==> config.mk <==
export PLATFORM = ihp-sg13g2
export DESIGN_NAME = normalize_cg2_seq
export DESIGN_NICKNAME = d
export VERILOG_FILES = /design/src/rtl/normalize_cg2_seq.sv
export SDC_FILE = /design/constraint.sdc
export NUM_CORES = 1
export LEC_CHECK = 0
export BUFFER_PORTS_ARGS = -buffer_cell sg13g2_buf_2
export CAP_MARGIN = 20
export CELL_PAD_IN_SITES_DETAIL_PLACEMENT = 0
export CELL_PAD_IN_SITES_GLOBAL_PLACEMENT = 1
export CORE_MARGIN = 22
export CORE_UTILIZATION = 45
export CTS_BUF_LIST = sg13g2_buf_16
export DETAILED_ROUTE_END_ITERATION = 16
export GPL_TIMING_DRIVEN = 0
export PLACE_DENSITY = 0.81
export SLEW_MARGIN = 10
export SYNTH_ARGS = -nofsm -noshare
export SYNTH_HDL_FRONTEND = slang
export SYNTH_SLANG_ARGS = --single-unit
==> constraint.sdc <==
create_clock -name i_clk -period 1.6 [get_ports i_clk]
set_input_delay 0.16 -clock i_clk [delete_from_list [all_inputs] [get_ports i_clk]]
set_output_delay 0.16 -clock i_clk [all_outputs]
set_load 0.02 [all_outputs]
==> src/rtl/normalize_cg2_seq.sv <==
// normalize_cg2_seq: iterative post-adder-tree normalizer.
// Converts a signed, max_exp-aligned partial-product sum to sign/magnitude,
// shifts the leading one to bit T = SUM_W-3 one step per cycle, adjusting the
// exponent, then rounds the mantissa to MAN_W bits and presents the result
// over a valid/ready handshake. One operation in flight.
//
// Optional build macro NORM_ROUND_RNE_EN: when defined, the ROUND state
// applies round-to-nearest-even; otherwise it truncates (no sticky tracking).
//
// Ports:
//   i_clk, i_rst_n     clock, synchronous active-low reset
//   i_valid/o_ready    input handshake (o_ready high only while idle)
//   i_sum, i_max_exp   aligned two's-complement sum and its exponent
//   o_valid/i_ready    output handshake
//   o_sign, o_exp      result sign and normalized exponent
//   o_man, o_zero      rounded mantissa (MSB = leading one), exact-zero flag
module normalize_cg2_seq #(
  parameter int unsigned SUM_W = 16,
  parameter int unsigned EXP_W = 6,
  parameter int unsigned MAN_W = 3
) (
  input  logic             i_clk,
  input  logic             i_rst_n,
  input  logic             i_valid,
  output logic             o_ready,
  input  logic [SUM_W-1:0] i_sum,
  input  logic [EXP_W-1:0] i_max_exp,
  output logic             o_valid,
  input  logic             i_ready,
  output logic             o_sign,
  output logic [EXP_W-1:0] o_exp,
  output logic [MAN_W-1:0] o_man,
  output logic             o_zero
);

  localparam int unsigned T = SUM_W - 3;
  localparam logic [EXP_W-1:0] EXP_MAX = '1;

  typedef enum logic [1:0] {S_IDLE, S_NORM, S_ROUND, S_OUT} state_t;

  state_t           state_q, state_d;
  logic [SUM_W-1:0] mag_q, mag_d;
  logic [EXP_W-1:0] exp_q, exp_d;
  logic             sign_q, sign_d;
  logic             sat_q, sat_d;
  logic             ready_q, ready_d;
  logic             valid_q, valid_d;
  logic             o_sign_q, o_sign_d;
  logic [EXP_W-1:0] o_exp_q, o_exp_d;
  logic [MAN_W-1:0] o_man_q, o_man_d;
  logic             o_zero_q, o_zero_d;
`ifdef NORM_ROUND_RNE_EN
  logic             sticky_q, sticky_d;
  logic             guard_c, sticky_c;
`endif

  logic             above_t_c;
  logic             rnd_up_c;
  logic [MAN_W:0]   man_inc_c;

  // Leading-one position relative to T
  assign above_t_c = |mag_q[SUM_W-1:T+1];

  // Rounding increment; the extra MSB of man_inc_c is the mantissa carry-out
`ifdef NORM_ROUND_RNE_EN
  assign guard_c  = mag_q[T-MAN_W];
  assign sticky_c = sticky_q | (|mag_q[T-MAN_W-1:0]);
  assign rnd_up_c = guard_c & (sticky_c | mag_q[T-MAN_W+1]);
`else
  assign rnd_up_c = 1'b0;
`endif
  assign man_inc_c = {1'b0, mag_q[T -: MAN_W]} + (MAN_W+1)'(rnd_up_c);

  // Next-state and datapath
  always_comb begin
    state_d  = state_q;
    mag_d    = mag_q;
    exp_d    = exp_q;
    sign_d   = sign_q;
    sat_d    = sat_q;
    o_sign_d = o_sign_q;
    o_exp_d  = o_exp_q;
    o_man_d  = o_man_q;
    o_zero_d = o_zero_q;
`ifdef NORM_ROUND_RNE_EN
    sticky_d = sticky_q;
`endif

    unique case (state_q)
      S_IDLE: begin
        if (i_valid && ready_q) begin
          sign_d = i_sum[SUM_W-1];
          exp_d  = i_max_exp;
          mag_d  = i_sum[SUM_W-1] ? (~i_sum + SUM_W'(1)) : i_sum;
          sat_d  = 1'b0;
`ifdef NORM_ROUND_RNE_EN
          sticky_d = 1'b0;
`endif
          state_d = S_NORM;
        end
      end
      S_NORM: begin
        if (mag_q == '0) begin
          o_zero_d = 1'b1;
          o_sign_d = 1'b0;
          o_exp_d  = '0;
          o_man_d  = '0;
          state_d  = S_OUT;
        end else if (above_t_c) begin
          // Growth: right shift unless the exponent would overflow
          if (exp_q == EXP_MAX) begin
            sat_d   = 1'b1;
            state_d = S_ROUND;
          end else begin
            mag_d = mag_q >> 1;
            exp_d = exp_q + EXP_W'(1);
`ifdef NORM_ROUND_RNE_EN
            sticky_d = sticky_q | mag_q[0];
`endif
          end
        end else if (!mag_q[T] && (exp_q > EXP_W'(1))) begin
          // Cancellation: left shift, stopping at exponent 1 (subnormal)
          mag_d = mag_q << 1;
          exp_d = exp_q - EXP_W'(1);
        end else begin
          state_d = S_ROUND;
        end
      end
      S_ROUND: begin
        o_zero_d = 1'b0;
        o_sign_d = sign_q;
        if (sat_q || (man_inc_c[MAN_W] && (exp_q == EXP_MAX))) begin
          o_exp_d = EXP_MAX;
          o_man_d = '1;
        end else if (man_inc_c[MAN_W]) begin
          o_exp_d = exp_q + EXP_W'(1);
          o_man_d = {1'b1, {(MAN_W-1){1'b0}}};
        end else begin
          o_exp_d = exp_q;
          o_man_d = man_inc_c[MAN_W-1:0];
        end
        state_d = S_OUT;
      end
      S_OUT: begin
        if (valid_q && i_ready) state_d = S_IDLE;
      end
      default: state_d = S_IDLE;
    endcase

    ready_d = (state_d == S_IDLE);
    valid_d = (state_d == S_OUT);
  end

  // State and output registers
  always_ff @(posedge i_clk) begin
    if (!i_rst_n) begin
      state_q  <= S_IDLE;
      mag_q    <= '0;
      exp_q    <= '0;
      sign_q   <= 1'b0;
      sat_q    <= 1'b0;
      ready_q  <= 1'b1;
      valid_q  <= 1'b0;
      o_sign_q <= 1'b0;
      o_exp_q  <= '0;
      o_man_q  <= '0;
      o_zero_q <= 1'b0;
`ifdef NORM_ROUND_RNE_EN
      sticky_q <= 1'b0;
`endif
    end else begin
      state_q  <= state_d;
      mag_q    <= mag_d;
      exp_q    <= exp_d;
      sign_q   <= sign_d;
      sat_q    <= sat_d;
      ready_q  <= ready_d;
      valid_q  <= valid_d;
      o_sign_q <= o_sign_d;
      o_exp_q  <= o_exp_d;
      o_man_q  <= o_man_d;
      o_zero_q <= o_zero_d;
`ifdef NORM_ROUND_RNE_EN
      sticky_q <= sticky_d;
`endif
    end
  end

  assign o_ready = ready_q;
  assign o_valid = valid_q;
  assign o_sign  = o_sign_q;
  assign o_exp   = o_exp_q;
  assign o_man   = o_man_q;
  assign o_zero  = o_zero_q;

endmodule

==> results of run 1 <==
## registers in the layout, summed over array words and instances, names as in the netlist, 2 cells and up
| name | cells |
|---|---|
| exp_q | 6 |
| o_exp | 6 |
| o_man | 3 |
| mag_q | 16 |
| state_q | 2 |
## layout by cell type, fill, tap and decap left out, drive strengths merged, types with 4 or more instances in the layout
master  Yosys  final
buf        23    101
nand2      52     52
tiehi       1     39
dfrbpq     39     39
a21oi      39     39
nor3       29     29
nand3      27     27
o21ai      23     23
nor2       22     22
xnor2      12     12
inv         8      9
nand2b      9      9
nor4        8      8
and2        7      7
a221oi      6      6
nand4       5      5
or2         5      5
nor2b       4      4
## path summary, 6_finish.rpt
check | slack (ns) | depth (start not counted) | end
worst min-delay path | 0.15 | 2 | o_ready
worst min register to register | 0.29 | 2 | o_sign
worst max register to register | 0.09 | 11 | mag_q[13]
worst max-delay path | 0.09 | 11 | mag_q[13]
## area by class of cell
class / instances / area, um2 / share of cell area, %
Buffer: 23 / 256 / 4.23
Tie cell: 39 / 283 / 4.67
Clock inverter: 1 / 5.44 / 0.0899
Multi-Input combinational cell: 261 / 2490 / 41.2
Sequential cell: 39 / 1920 / 31.7
Clock buffer: 9 / 408 / 6.74
Timing Repair Buffer: 69 / 644 / 10.6
Inverter: 8 / 43.5 / 0.719
## metal layers
layer	global-route usage, %	wire (um)
Metal2	18.0	5810
Metal5	0	16
Metal3	11.1	4770
Metal4	0.368	444
## worst max-delay path, cell delays in order (launching register included)
cell and delay (ns):
dfrbpq_2 0.21, or4_1 0.24, or4_1 0.24, nand3_1 0.07, buf_1 0.08, a21o_1 0.11, buf_8 0.09, buf_16 0.07
buf_16 0.07, buf_8 0.08, nand3_1 0.08, o21ai_1 0.05
## power by group
part	internal (uW)	switching (uW)	total [uW]
Combinational	905	1080	1980
Clock	817	322	1140
Sequential	1800	223	2020
Total	3520	1620	5140
## logic make-up after synthesis
kind of cell	synth area share, %
simple gates	32.5
compound gates	15.7
flops	40.6
buf+inv	6.37
xor+xnor	4.63
other cells	0.154
## per-stage QoR
stage | area (um2) | hold slack (ns) | power (uW)
after floorplan | 4980 | 0.273 | 3220
after detailed placement | 5460 | 0.288 | 3780
final | 6050 | 0.150 | 5140
after global placement | 5310 | 0.287 | 3680
after global routing | 6050 | 0.131 | 5420
after CTS | 5920 | 0.141 | 4990
## timing repair
action | 4_1_cts | 5_1_grt
pin swaps | 3 | 6
hold buffers | 0 | 0
endpoints found under the setup margin | 16 | 13
setup buffers | 2 | 9
resized for setup | 9 | 12
==> out/metrics.csv, run 1 <==
metric,value,unit
WS Path Type,reg -> reg,
Port Buffers,37,
n_taps,0,
Worst Path Arrival,1.54,ns
Overflow after GRT,0,
Initial Util,47.0,%
LEAKAGE,0.284,uW
Synth top cells by count,"46 x nand2_1, 39 x dfrbpq_1, 33 x a21oi_1",
Placed Instances,428,
Layout Cells excl Fill,449,
Hold Crit Class,in -> reg,
die area,21400,um2
number of DRC markers in iteration 0,175,
num rows,26,
clock latency on the worst-skew pair,0.16,ns
number of global-route vias before repair,2631,
post-synth top area cell,dfrbpq_1,
remaining antenna violation count after routing,0,
Routed wire per std cell,24.6,um
Main synth FF type,dfrbpq_1,
CTS root buffer,buf_16,
Pwr per Cell Area,849,nW/um2
Final #Nets,476,
Post-Syn Area,4700,um2
period utilisation layout,94.4,%
GRT Resource Usage Total,7.13,%
Worst Path Required,1.63,ns
worst setup slack after layout,0.0901,ns
Synth Area per Inst,14.2,um2
fill count,543,
Crit. End Element,flip-flop,
outcome,"complete, no violations",
synthesized flop and latch total,39,
routability congestion estimate,0.513,
worst vdd ir,8.67,mV
initial antenna violation count,0,
first-pass GRT wire length,17000,um
Top-Level Pins,39,
max-fanout violation count,0,
die width,146,um
Die Ht,146,um
Clock transition at path regs,0.02,ns
Hold Crit Start,i_rst_n,
Cells after Synth,332,
Critical Path Source Type,flip-flop,
end-of-flow core utilization,60.5,%
vias,2638,
detailed-route DRC error count,0,
routed vias/inst,5.88,
minimum clock period,1.51,ns
top-count cell post-synth,nand2_1,
max_slew headroom,86.4,%
drt first pass iters,4,
final hold vios,0,
"Distinct cells, synth",31,
cts bufs inserted,9,
worst-path maximum fanout,8,
Ys Warns,1,
Synth top area share,40.6,%
area delta synth->final,28.8,%
top achievable clock speed,0.662,GHz
ranking of synthesized cells by area,"dfrbpq_1 41%, nand2_1 7.1%, a21oi_1 6.4%, nor3_1 5.6%, nand3_1 5.2%",
"worst slack, placed",-0.373,ns
Worst R2R Start,mag_q[14],
largest net degree at the start of global routing,9,
core area,10000,um2
total negative slack,0,ns
MaxCap Viol Count,0,
CTS H-tree depth,3,
Worst Setup SP,mag_q[14],
Final HPWL DP,8590,um
"Seq/Total Area, Yosys",40.6,%
clk buf depth,2,
Antenna diodes,0,
clk sinks,39,
Layout Skew,0.00805,ns
share of layout cells above drive strength 1,17.8,%
routed wire length,11000,um
final setup fails,0,
worst-margin pin slew,0.342,ns
fin. max-slew vios,0,
CTS tree,done,
(Power assumes the default switching activity.)
==> run 2, diff against run 1 <==
Settings changed: CORE_MARGIN 22 to default.
Clock period 1.6 ns to 1.4 ns, I/O delays scaled along.
==> run 2 against run 1 <==
  * The flow now finishes with violations (negative setup slack)
  * Clock-buffer cell count is the same
  * First-iteration DRC count is 47% higher
  * Clock skew shrank 0.0045 ns
  * Critical path depth down 2
  * Design area rose by 8.0%
  * Sequential cell count stayed put
  * Register-to-register slack got worse by 0.14 ns
  * Critical path type unchanged
  * Highest routed layer unchanged
==> out/metrics.csv, run 2 (synthesis results as in run 1) <==
metric,value,unit,change
Top-Level Pins,39,,unchanged
MaxCap Viol Count,0,,unchanged
register area,1930,um2,was 1920 um2
Crit. End Element,flip-flop,,unchanged
violated checks,negative setup slack,,
LEAKAGE,0.256,uW,was 0.284 uW
worst path buffer plus inverter count,3,,was 5
top achievable clock speed,0.690,GHz,was 0.662 GHz
CTS tree,done,,unchanged
fill count,541,,was 543
number of DRC markers in iteration 0,257,,was 175
CP Cell Sequence,or4_1 -> or4_1 -> nand3_1 -> buf_4 -> buf_16 -> buf_2 -> and2_2 -> nand2_1 -> a21oi_1,,was or4_1 -> or4_1 -> nand3_1 -> buf_1 -> a21o_1 -> buf_8 -> buf_16 -> buf_16 -> buf_8 -> nand3_1 -> o21ai_1
initial antenna violation count,0,,unchanged
Initial Util,47.0,%,unchanged
Layout Skew,0.00360,ns,was 0.00805 ns
n_taps,0,,unchanged
area delta synth->final,39.1,%,was 28.8%
max_slew headroom,86.4,%,about the same
Worst Path Arrival,1.47,ns,was 1.54 ns
die width,137,um,was 146 um
clk sinks,39,,unchanged
CTS hold repair buffers,0,,unchanged
GRT Resource Usage Total,8.10,%,was 7.13%
num rows,26,,unchanged
final hold vios,0,,unchanged
first-pass GRT wire length,17200,um,was 17000 um
Worst R2R Start,mag_q[15],,was mag_q[14]
period utilisation layout,104,%,was 94.4%
worst setup slack after layout,-0.0495,ns,was 0.0901 ns
routability congestion estimate,0.506,,was 0.513
cell count along the critical path,9,,was 11
drt first pass iters,4,,unchanged
Clock transition at path regs,0.02,ns,about the same
WL Metal2,5960,um,was 5810 um
Layout Cells excl Fill,479,,was 449
"worst slack, placed",-0.613,ns,was -0.373 ns
routed wire length,11900,um,was 11000 um
WL Metal3,5000,um,was 4770 um
final setup fails,16,,was 0
Overflow after GRT,0,,unchanged
Min Hold Slack,0.132,ns,was 0.150 ns
die area,18800,um2,was 21400 um2
largest net degree at the start of global routing,9,,unchanged
CP most frequent cell,or4_1,,
Routed wire per std cell,24.9,um,was 24.6 um
detailed-route DRC error count,0,,unchanged
vias,2850,,was 2638
Die Ht,137,um,was 146 um
cells on worst reg2reg path,9,,was 11
Top reg by flops,mag_q,,unchanged
core area,10000,um2,unchanged
routed vias/inst,5.95,,was 5.88
"commonest cells after routing, fill and taps aside","62 x buf_1, 47 x buf_2, 45 x nand2_1",,"was 46 x nand2_1, 43 x buf_1, 39 x buf_2, 39 x tiehi, 33 x dfrbpq_1"
CTS H-tree depth,3,,unchanged
Metal4 wire length,960,um,was 444 um
total negative slack,-0.480,ns,was 0 ns
share of layout cells above drive strength 1,22.8,%,was 17.8%
worst-path maximum fanout,6,,was 8
Critical Path End,mag_q[4],,was mag_q[13]
fin. max-slew vios,0,,unchanged
"Largest stage delay, worst path",0.24,ns,about the same
WS Path Type,reg -> reg,,unchanged
Worst Setup SP,mag_q[15],,was mag_q[14]
Top delay family on crit path,simple AND/OR/NAND/NOR gates,,unchanged
remaining antenna violation count after routing,0,,unchanged
Largest register FFs,16,,unchanged
Final HPWL DP,8450,um,was 8590 um
CTS root buffer,buf_16,,unchanged
Placed Instances,428,,unchanged
unrepaired setup endpoints after global routing,true,,
placed instance area,5460,um2,unchanged
clock latency on the worst-skew pair,0.16,ns,about the same
worst-margin pin slew,0.342,ns,about the same
Pwr per Cell Area,993,nW/um2,was 849 nW/um2
number of global-route vias before repair,2627,,was 2631
Worst Path Required,1.42,ns,was 1.63 ns
minimum clock period,1.45,ns,was 1.51 ns
R2R setup slack,-0.05,ns,was 0.09 ns
Final #Nets,506,,was 476
outcome,finished with violations,,"was complete, no violations"
"most common cell after layout, fill and taps aside",buf_1,,was nand2_1
Reg-to-Reg End,mag_q[4],,was mag_q[13]
cts bufs inserted,9,,unchanged
design area,6540,um2,was 6050 um2
worst vdd ir,12.8,mV,was 8.67 mV
Hold Crit Class,in -> reg,,unchanged
Critical Path Source Type,flip-flop,,unchanged
Multi-input gate area,2570,um2,was 2490 um2
Antenna diodes,0,,unchanged
"Slowest-stage cell, CP",or4_1,,unchanged
Port Buffers,37,,unchanged
max-fanout violation count,0,,unchanged
clk buf depth,2,,unchanged
==> run 2: repair_timing <==
item                                    CTS  global route
gates resized for setup                  28            34
endpoints found under the hold margin     0             0
setup buffers                             9            33
endpoints found under the setup margin   23            28
pin swaps                                 8            13
==> run 2: report_power, final <==
part	switching, uW	internal (uW)
logic	1390	1440
clock network	378	934
registers	274	2070
==> run 2: worst reg2reg max path, stage delays in order (launching register included) <==
cell      delay, ns
dfrbpq_2       0.21
or4_1          0.23
or4_1          0.24
nand3_1        0.08
buf_4          0.12
buf_16         0.07
buf_2          0.10
and2_2         0.13
nand2_1        0.06
a21oi_1        0.08
==> run 2: routing by layer <==
metal | vias to the layer above | GRT usage [%] | part of all wire (%)
Metal1 | 1443 | - | -
Metal2 | 1267 | 21.4 | 50
Metal3 | 138 | 12.1 | 42
Metal4 | 2 | 0 | 8.0
Metal5 | - | 0 | 0.11
==> run 2: worst min-delay path by stage <==
stage,startpoint,to,cells after the start
after CTS,i_rst_n,o_ready,2
after global placement,sign_q,o_sign,2
after detailed placement,sign_q,o_sign,2
final,i_rst_n,o_ready,2
after floorplan,sign_q,o_sign,2
after global routing,i_rst_n,o_ready,2
==> run 2: per-stage QoR <==
stage	util [%]	power (uW)
2_1_floorplan	-	3680
3_3_place_gp	53.1	4200
3_5_place_dp	54.6	4310
4_1_cts	60.6	5910
5_1_grt	65.4	6810
6_report	65.4	6490
==> run 2: area by class of cell <==
type / instances / area share (%)
timing repair buffer: 100 / 15.8
buffer: 22 / 4.05
inverter: 8 / 0.666
multi-input combinational: 261 / 39.3
tie: 39 / 4.33
clock buffer: 9 / 6.24
clock inverter: 1 / 0.0833
sequential: 39 / 29.6
==> run 3, diff against run 2 <==
Settings changed: CORE_UTILIZATION 45 to 46, CTS_BUF_LIST sg13g2_buf_16 to sg13g2_buf_2 sg13g2_buf_4 sg13g2_buf_8, PLACE_DENSITY 0.81 to 0.83, SETUP_SLACK_MARGIN from default to 0.5.
==> run 3 against run 2 <==
  * Hold slack lost 0.066 ns
  * The run still ends with negative setup slack unresolved
  * Critical path depth grew 3
  * Global-route usage grew 1.1 points
  * Largest power group unchanged
  * Routed wire length grew 4.1%
  * Clock skew grew 0.011 ns
  * Register-to-register slack gained 0.03 ns
==> out/metrics.csv, run 3 (synthesis results as in run 1) <==
metric,value,unit,change
top achievable clock speed,0.702,GHz,was 0.690 GHz
clk sinks,39,,unchanged
Pwr per Cell Area,909,nW/um2,was 993 nW/um2
max_slew headroom,86.0,%,was 86.4%
WS Path Type,reg -> reg,,unchanged
Hold Crit Class,in -> reg,,unchanged
Hold Crit Start,i_rst_n,,unchanged
unrepaired setup endpoints after global routing,true,,unchanged
area delta synth->final,42.8,%,was 39.1%
Clock transition at path regs,0.06,ns,was 0.02 ns
number of DRC markers in iteration 0,165,,was 257
worst setup slack after layout,-0.0241,ns,was -0.0495 ns
WL Metal2,6200,um,was 5960 um
WL Metal3,5030,um,was 5000 um
die area,18500,um2,was 18800 um2
Routed wire per std cell,25.2,um,was 24.9 um
Worst Path Arrival,1.52,ns,was 1.47 ns
CTS tree,done,,unchanged
routability congestion estimate,0.504,,was 0.506
Hold Path End,o_ready,,unchanged
R2R setup slack,-0.02,ns,was -0.05 ns
cts bufs inserted,9,,unchanged
final setup fails,10,,was 16
initial antenna violation count,0,,unchanged
Reg-to-Reg End,mag_q[1],,was mag_q[4]
clk buf depth,2,,unchanged
Largest register FFs,16,,unchanged
LEAKAGE,0.246,uW,was 0.256 uW
"Slowest-stage cell, CP",dfrbpq_2,,was or4_1
routed wire length,12400,um,was 11900 um
cells on worst reg2reg path,12,,was 9
drt first pass iters,4,,unchanged
Comb power frac,51.7,%,was 43.6%
Overflow after GRT,0,,unchanged
worst-path maximum fanout,8,,was 6
largest net degree at the start of global routing,9,,unchanged
Metal4 wire length,1130,um,was 960 um
Switching Share,33.6,%,was 31.5%
first-pass GRT wire length,18600,um,was 17200 um
vias,2911,,was 2850
n_taps,0,,unchanged
Net Sw Power,2050,uW,about the same
Initial Util,47.5,%,was 47.0%
CTS root buffer,buf_4,,was buf_16
max-fanout violation count,0,,unchanged
worst-margin pin slew,0.352,ns,was 0.342 ns
GRT Resource Usage Total,9.22,%,was 8.10%
final hold vios,0,,unchanged
"Largest stage delay, worst path",0.20,ns,was 0.24 ns
core area,9910,um2,was 10000 um2
Clk pwr share,10.0,%,was 20.2%
remaining antenna violation count after routing,0,,unchanged
sequential group share of total power,38.3,%,was 36.1%
die width,136,um,was 137 um
Final #Nets,515,,was 506
CTS hold repair buffers,0,,unchanged
Int Power,4050,uW,was 4440 uW
Hold Crit Depth,2,,unchanged
worst vdd ir,9.15,mV,was 12.8 mV
Worst R2R Start,exp_q[0],,was mag_q[15]
fin. max-slew vios,0,,unchanged
Total Power,6100,uW,was 6490 uW
Antenna diodes,0,,unchanged
Top reg by flops,mag_q,,unchanged
period utilisation layout,102,%,was 104%
MaxCap Viol Count,0,,unchanged
Final HPWL DP,8580,um,was 8450 um
number of global-route vias before repair,2826,,was 2627
Die Ht,136,um,was 137 um
outcome,finished with violations,,unchanged
detailed-route DRC error count,0,,unchanged
Port Buffers,37,,unchanged
"commonest cells after routing, fill and taps aside","56 x buf_2, 55 x buf_1, 42 x nand2_1",,"was 62 x buf_1, 47 x buf_2, 45 x nand2_1"
Top-Level Pins,39,,unchanged
clock latency on the worst-skew pair,0.23,ns,was 0.16 ns
Worst Path Required,1.50,ns,was 1.42 ns
Critical Path Source Type,flip-flop,,unchanged
Crit. End Element,flip-flop,,unchanged
violated checks,negative setup slack,,unchanged
CP most frequent cell,buf_16,,was or4_1
num rows,26,,unchanged
"most common cell after layout, fill and taps aside",buf_2,,was buf_1
routed vias/inst,5.89,,was 5.95
Layout Cells excl Fill,494,,was 479
Placed Instances,428,,unchanged
share of layout cells above drive strength 1,32.4,%,was 22.8%
CP Cell Sequence,buf_8 -> nand4_1 -> buf_1 -> or3_1 -> nand3_1 -> a21o_1 -> buf_8 -> buf_16 -> buf_16 -> buf_16 -> nand2_2 -> a21oi_2,,was or4_1 -> or4_1 -> nand3_1 -> buf_4 -> buf_16 -> buf_2 -> and2_2 -> nand2_1 -> a21oi_1
CTS H-tree depth,3,,unchanged
minimum clock period,1.42,ns,was 1.45 ns
Layout Skew,0.0146,ns,was 0.00360 ns
-- run 3: cell types whose count changed in the layout (fill, tap and decap cells not counted), sizes merged --
cell  previous run  this run
buf            131       146
-- run 3: power by group through the flow --
stage | logic, uW | clock network [uW] | registers, uW
floorplan | 1470 | 0 | 2330
global placement | 1970 | 0 | 2360
detailed placement | 2090 | 0 | 2370
CTS | 2920 | 618 | 2330
global route | 3380 | 662 | 2370
finish | 3150 | 610 | 2340
-- run 3: layout make-up --
type / count / area, um2
repair buffers: 108 / 1250
plain buffers: 23 / 318
tie cells: 39 / 283
clock buffers: 15 / 185
inverters: 8 / 45.4
flip-flops and latches: 39 / 1950
clock inverters: 1 / 5.44
fillers: 495 / 3190
multi-input cells: 261 / 2690
-- run 3: worst max-delay path, delay by kind of cell (launching register included) --
family / cells / cell delay [ns]
AND/OR/NAND/NOR: 4 / 0.40
AO/OA/AOI/OAI: 2 / 0.20
buffers and inverters: 6 / 0.48
flip-flops: 1 / 0.20
-- run 3: metal layers --
layer	global-route usage, %	up-vias	share of wire, %
Metal3	13.4	144	40
Metal4	0.484	13	9.0
Metal2	24.3	1279	50
Metal5	0	-	0.58
Metal1	-	1475	-
-- run 3: worst max-delay path by stage --
stage | startpoint | endpoint | slack [ns] | cells after the start
floorplan | exp_q[3] | exp_q[4] | 0.22 | 8
global placement | mag_q[15] | mag_q[3] | 0.01 | 8
global route | exp_q[2] | mag_q[3] | -0.11 | 12
finish | exp_q[0] | mag_q[1] | -0.02 | 12
detailed placement | state_q[1] | mag_q[13] | -0.57 | 11
CTS | mag_q[15] | mag_q[13] | 0.02 | 10
-- run 3: metrics by stage --
step | hold slack, ns | instance area (um2) | util, % | setup TNS [ns] | setup WS [ns]
2_1_floorplan | 0.278 | 5110 | - | 0 | 0.219
3_3_place_gp | 0.290 | 5450 | 55.0 | 0 | 0.0140
3_5_place_dp | 0.292 | 5600 | 56.5 | -7.13 | -0.573
4_1_cts | 0.0463 | 6510 | 65.7 | 0 | 0.0160
5_1_grt | 0.0384 | 6710 | 67.8 | -1.50 | -0.107
6_report | 0.0657 | 6710 | 67.8 | -0.125 | -0.0241
-- run 3: repair_timing --
item	CTS	global route
setup buffers	38	12
setup endpoints to repair	39	39
gates resized for setup	66	20
hold endpoints to repair	0	0
pin swaps	34	20
gates cloned	0	0
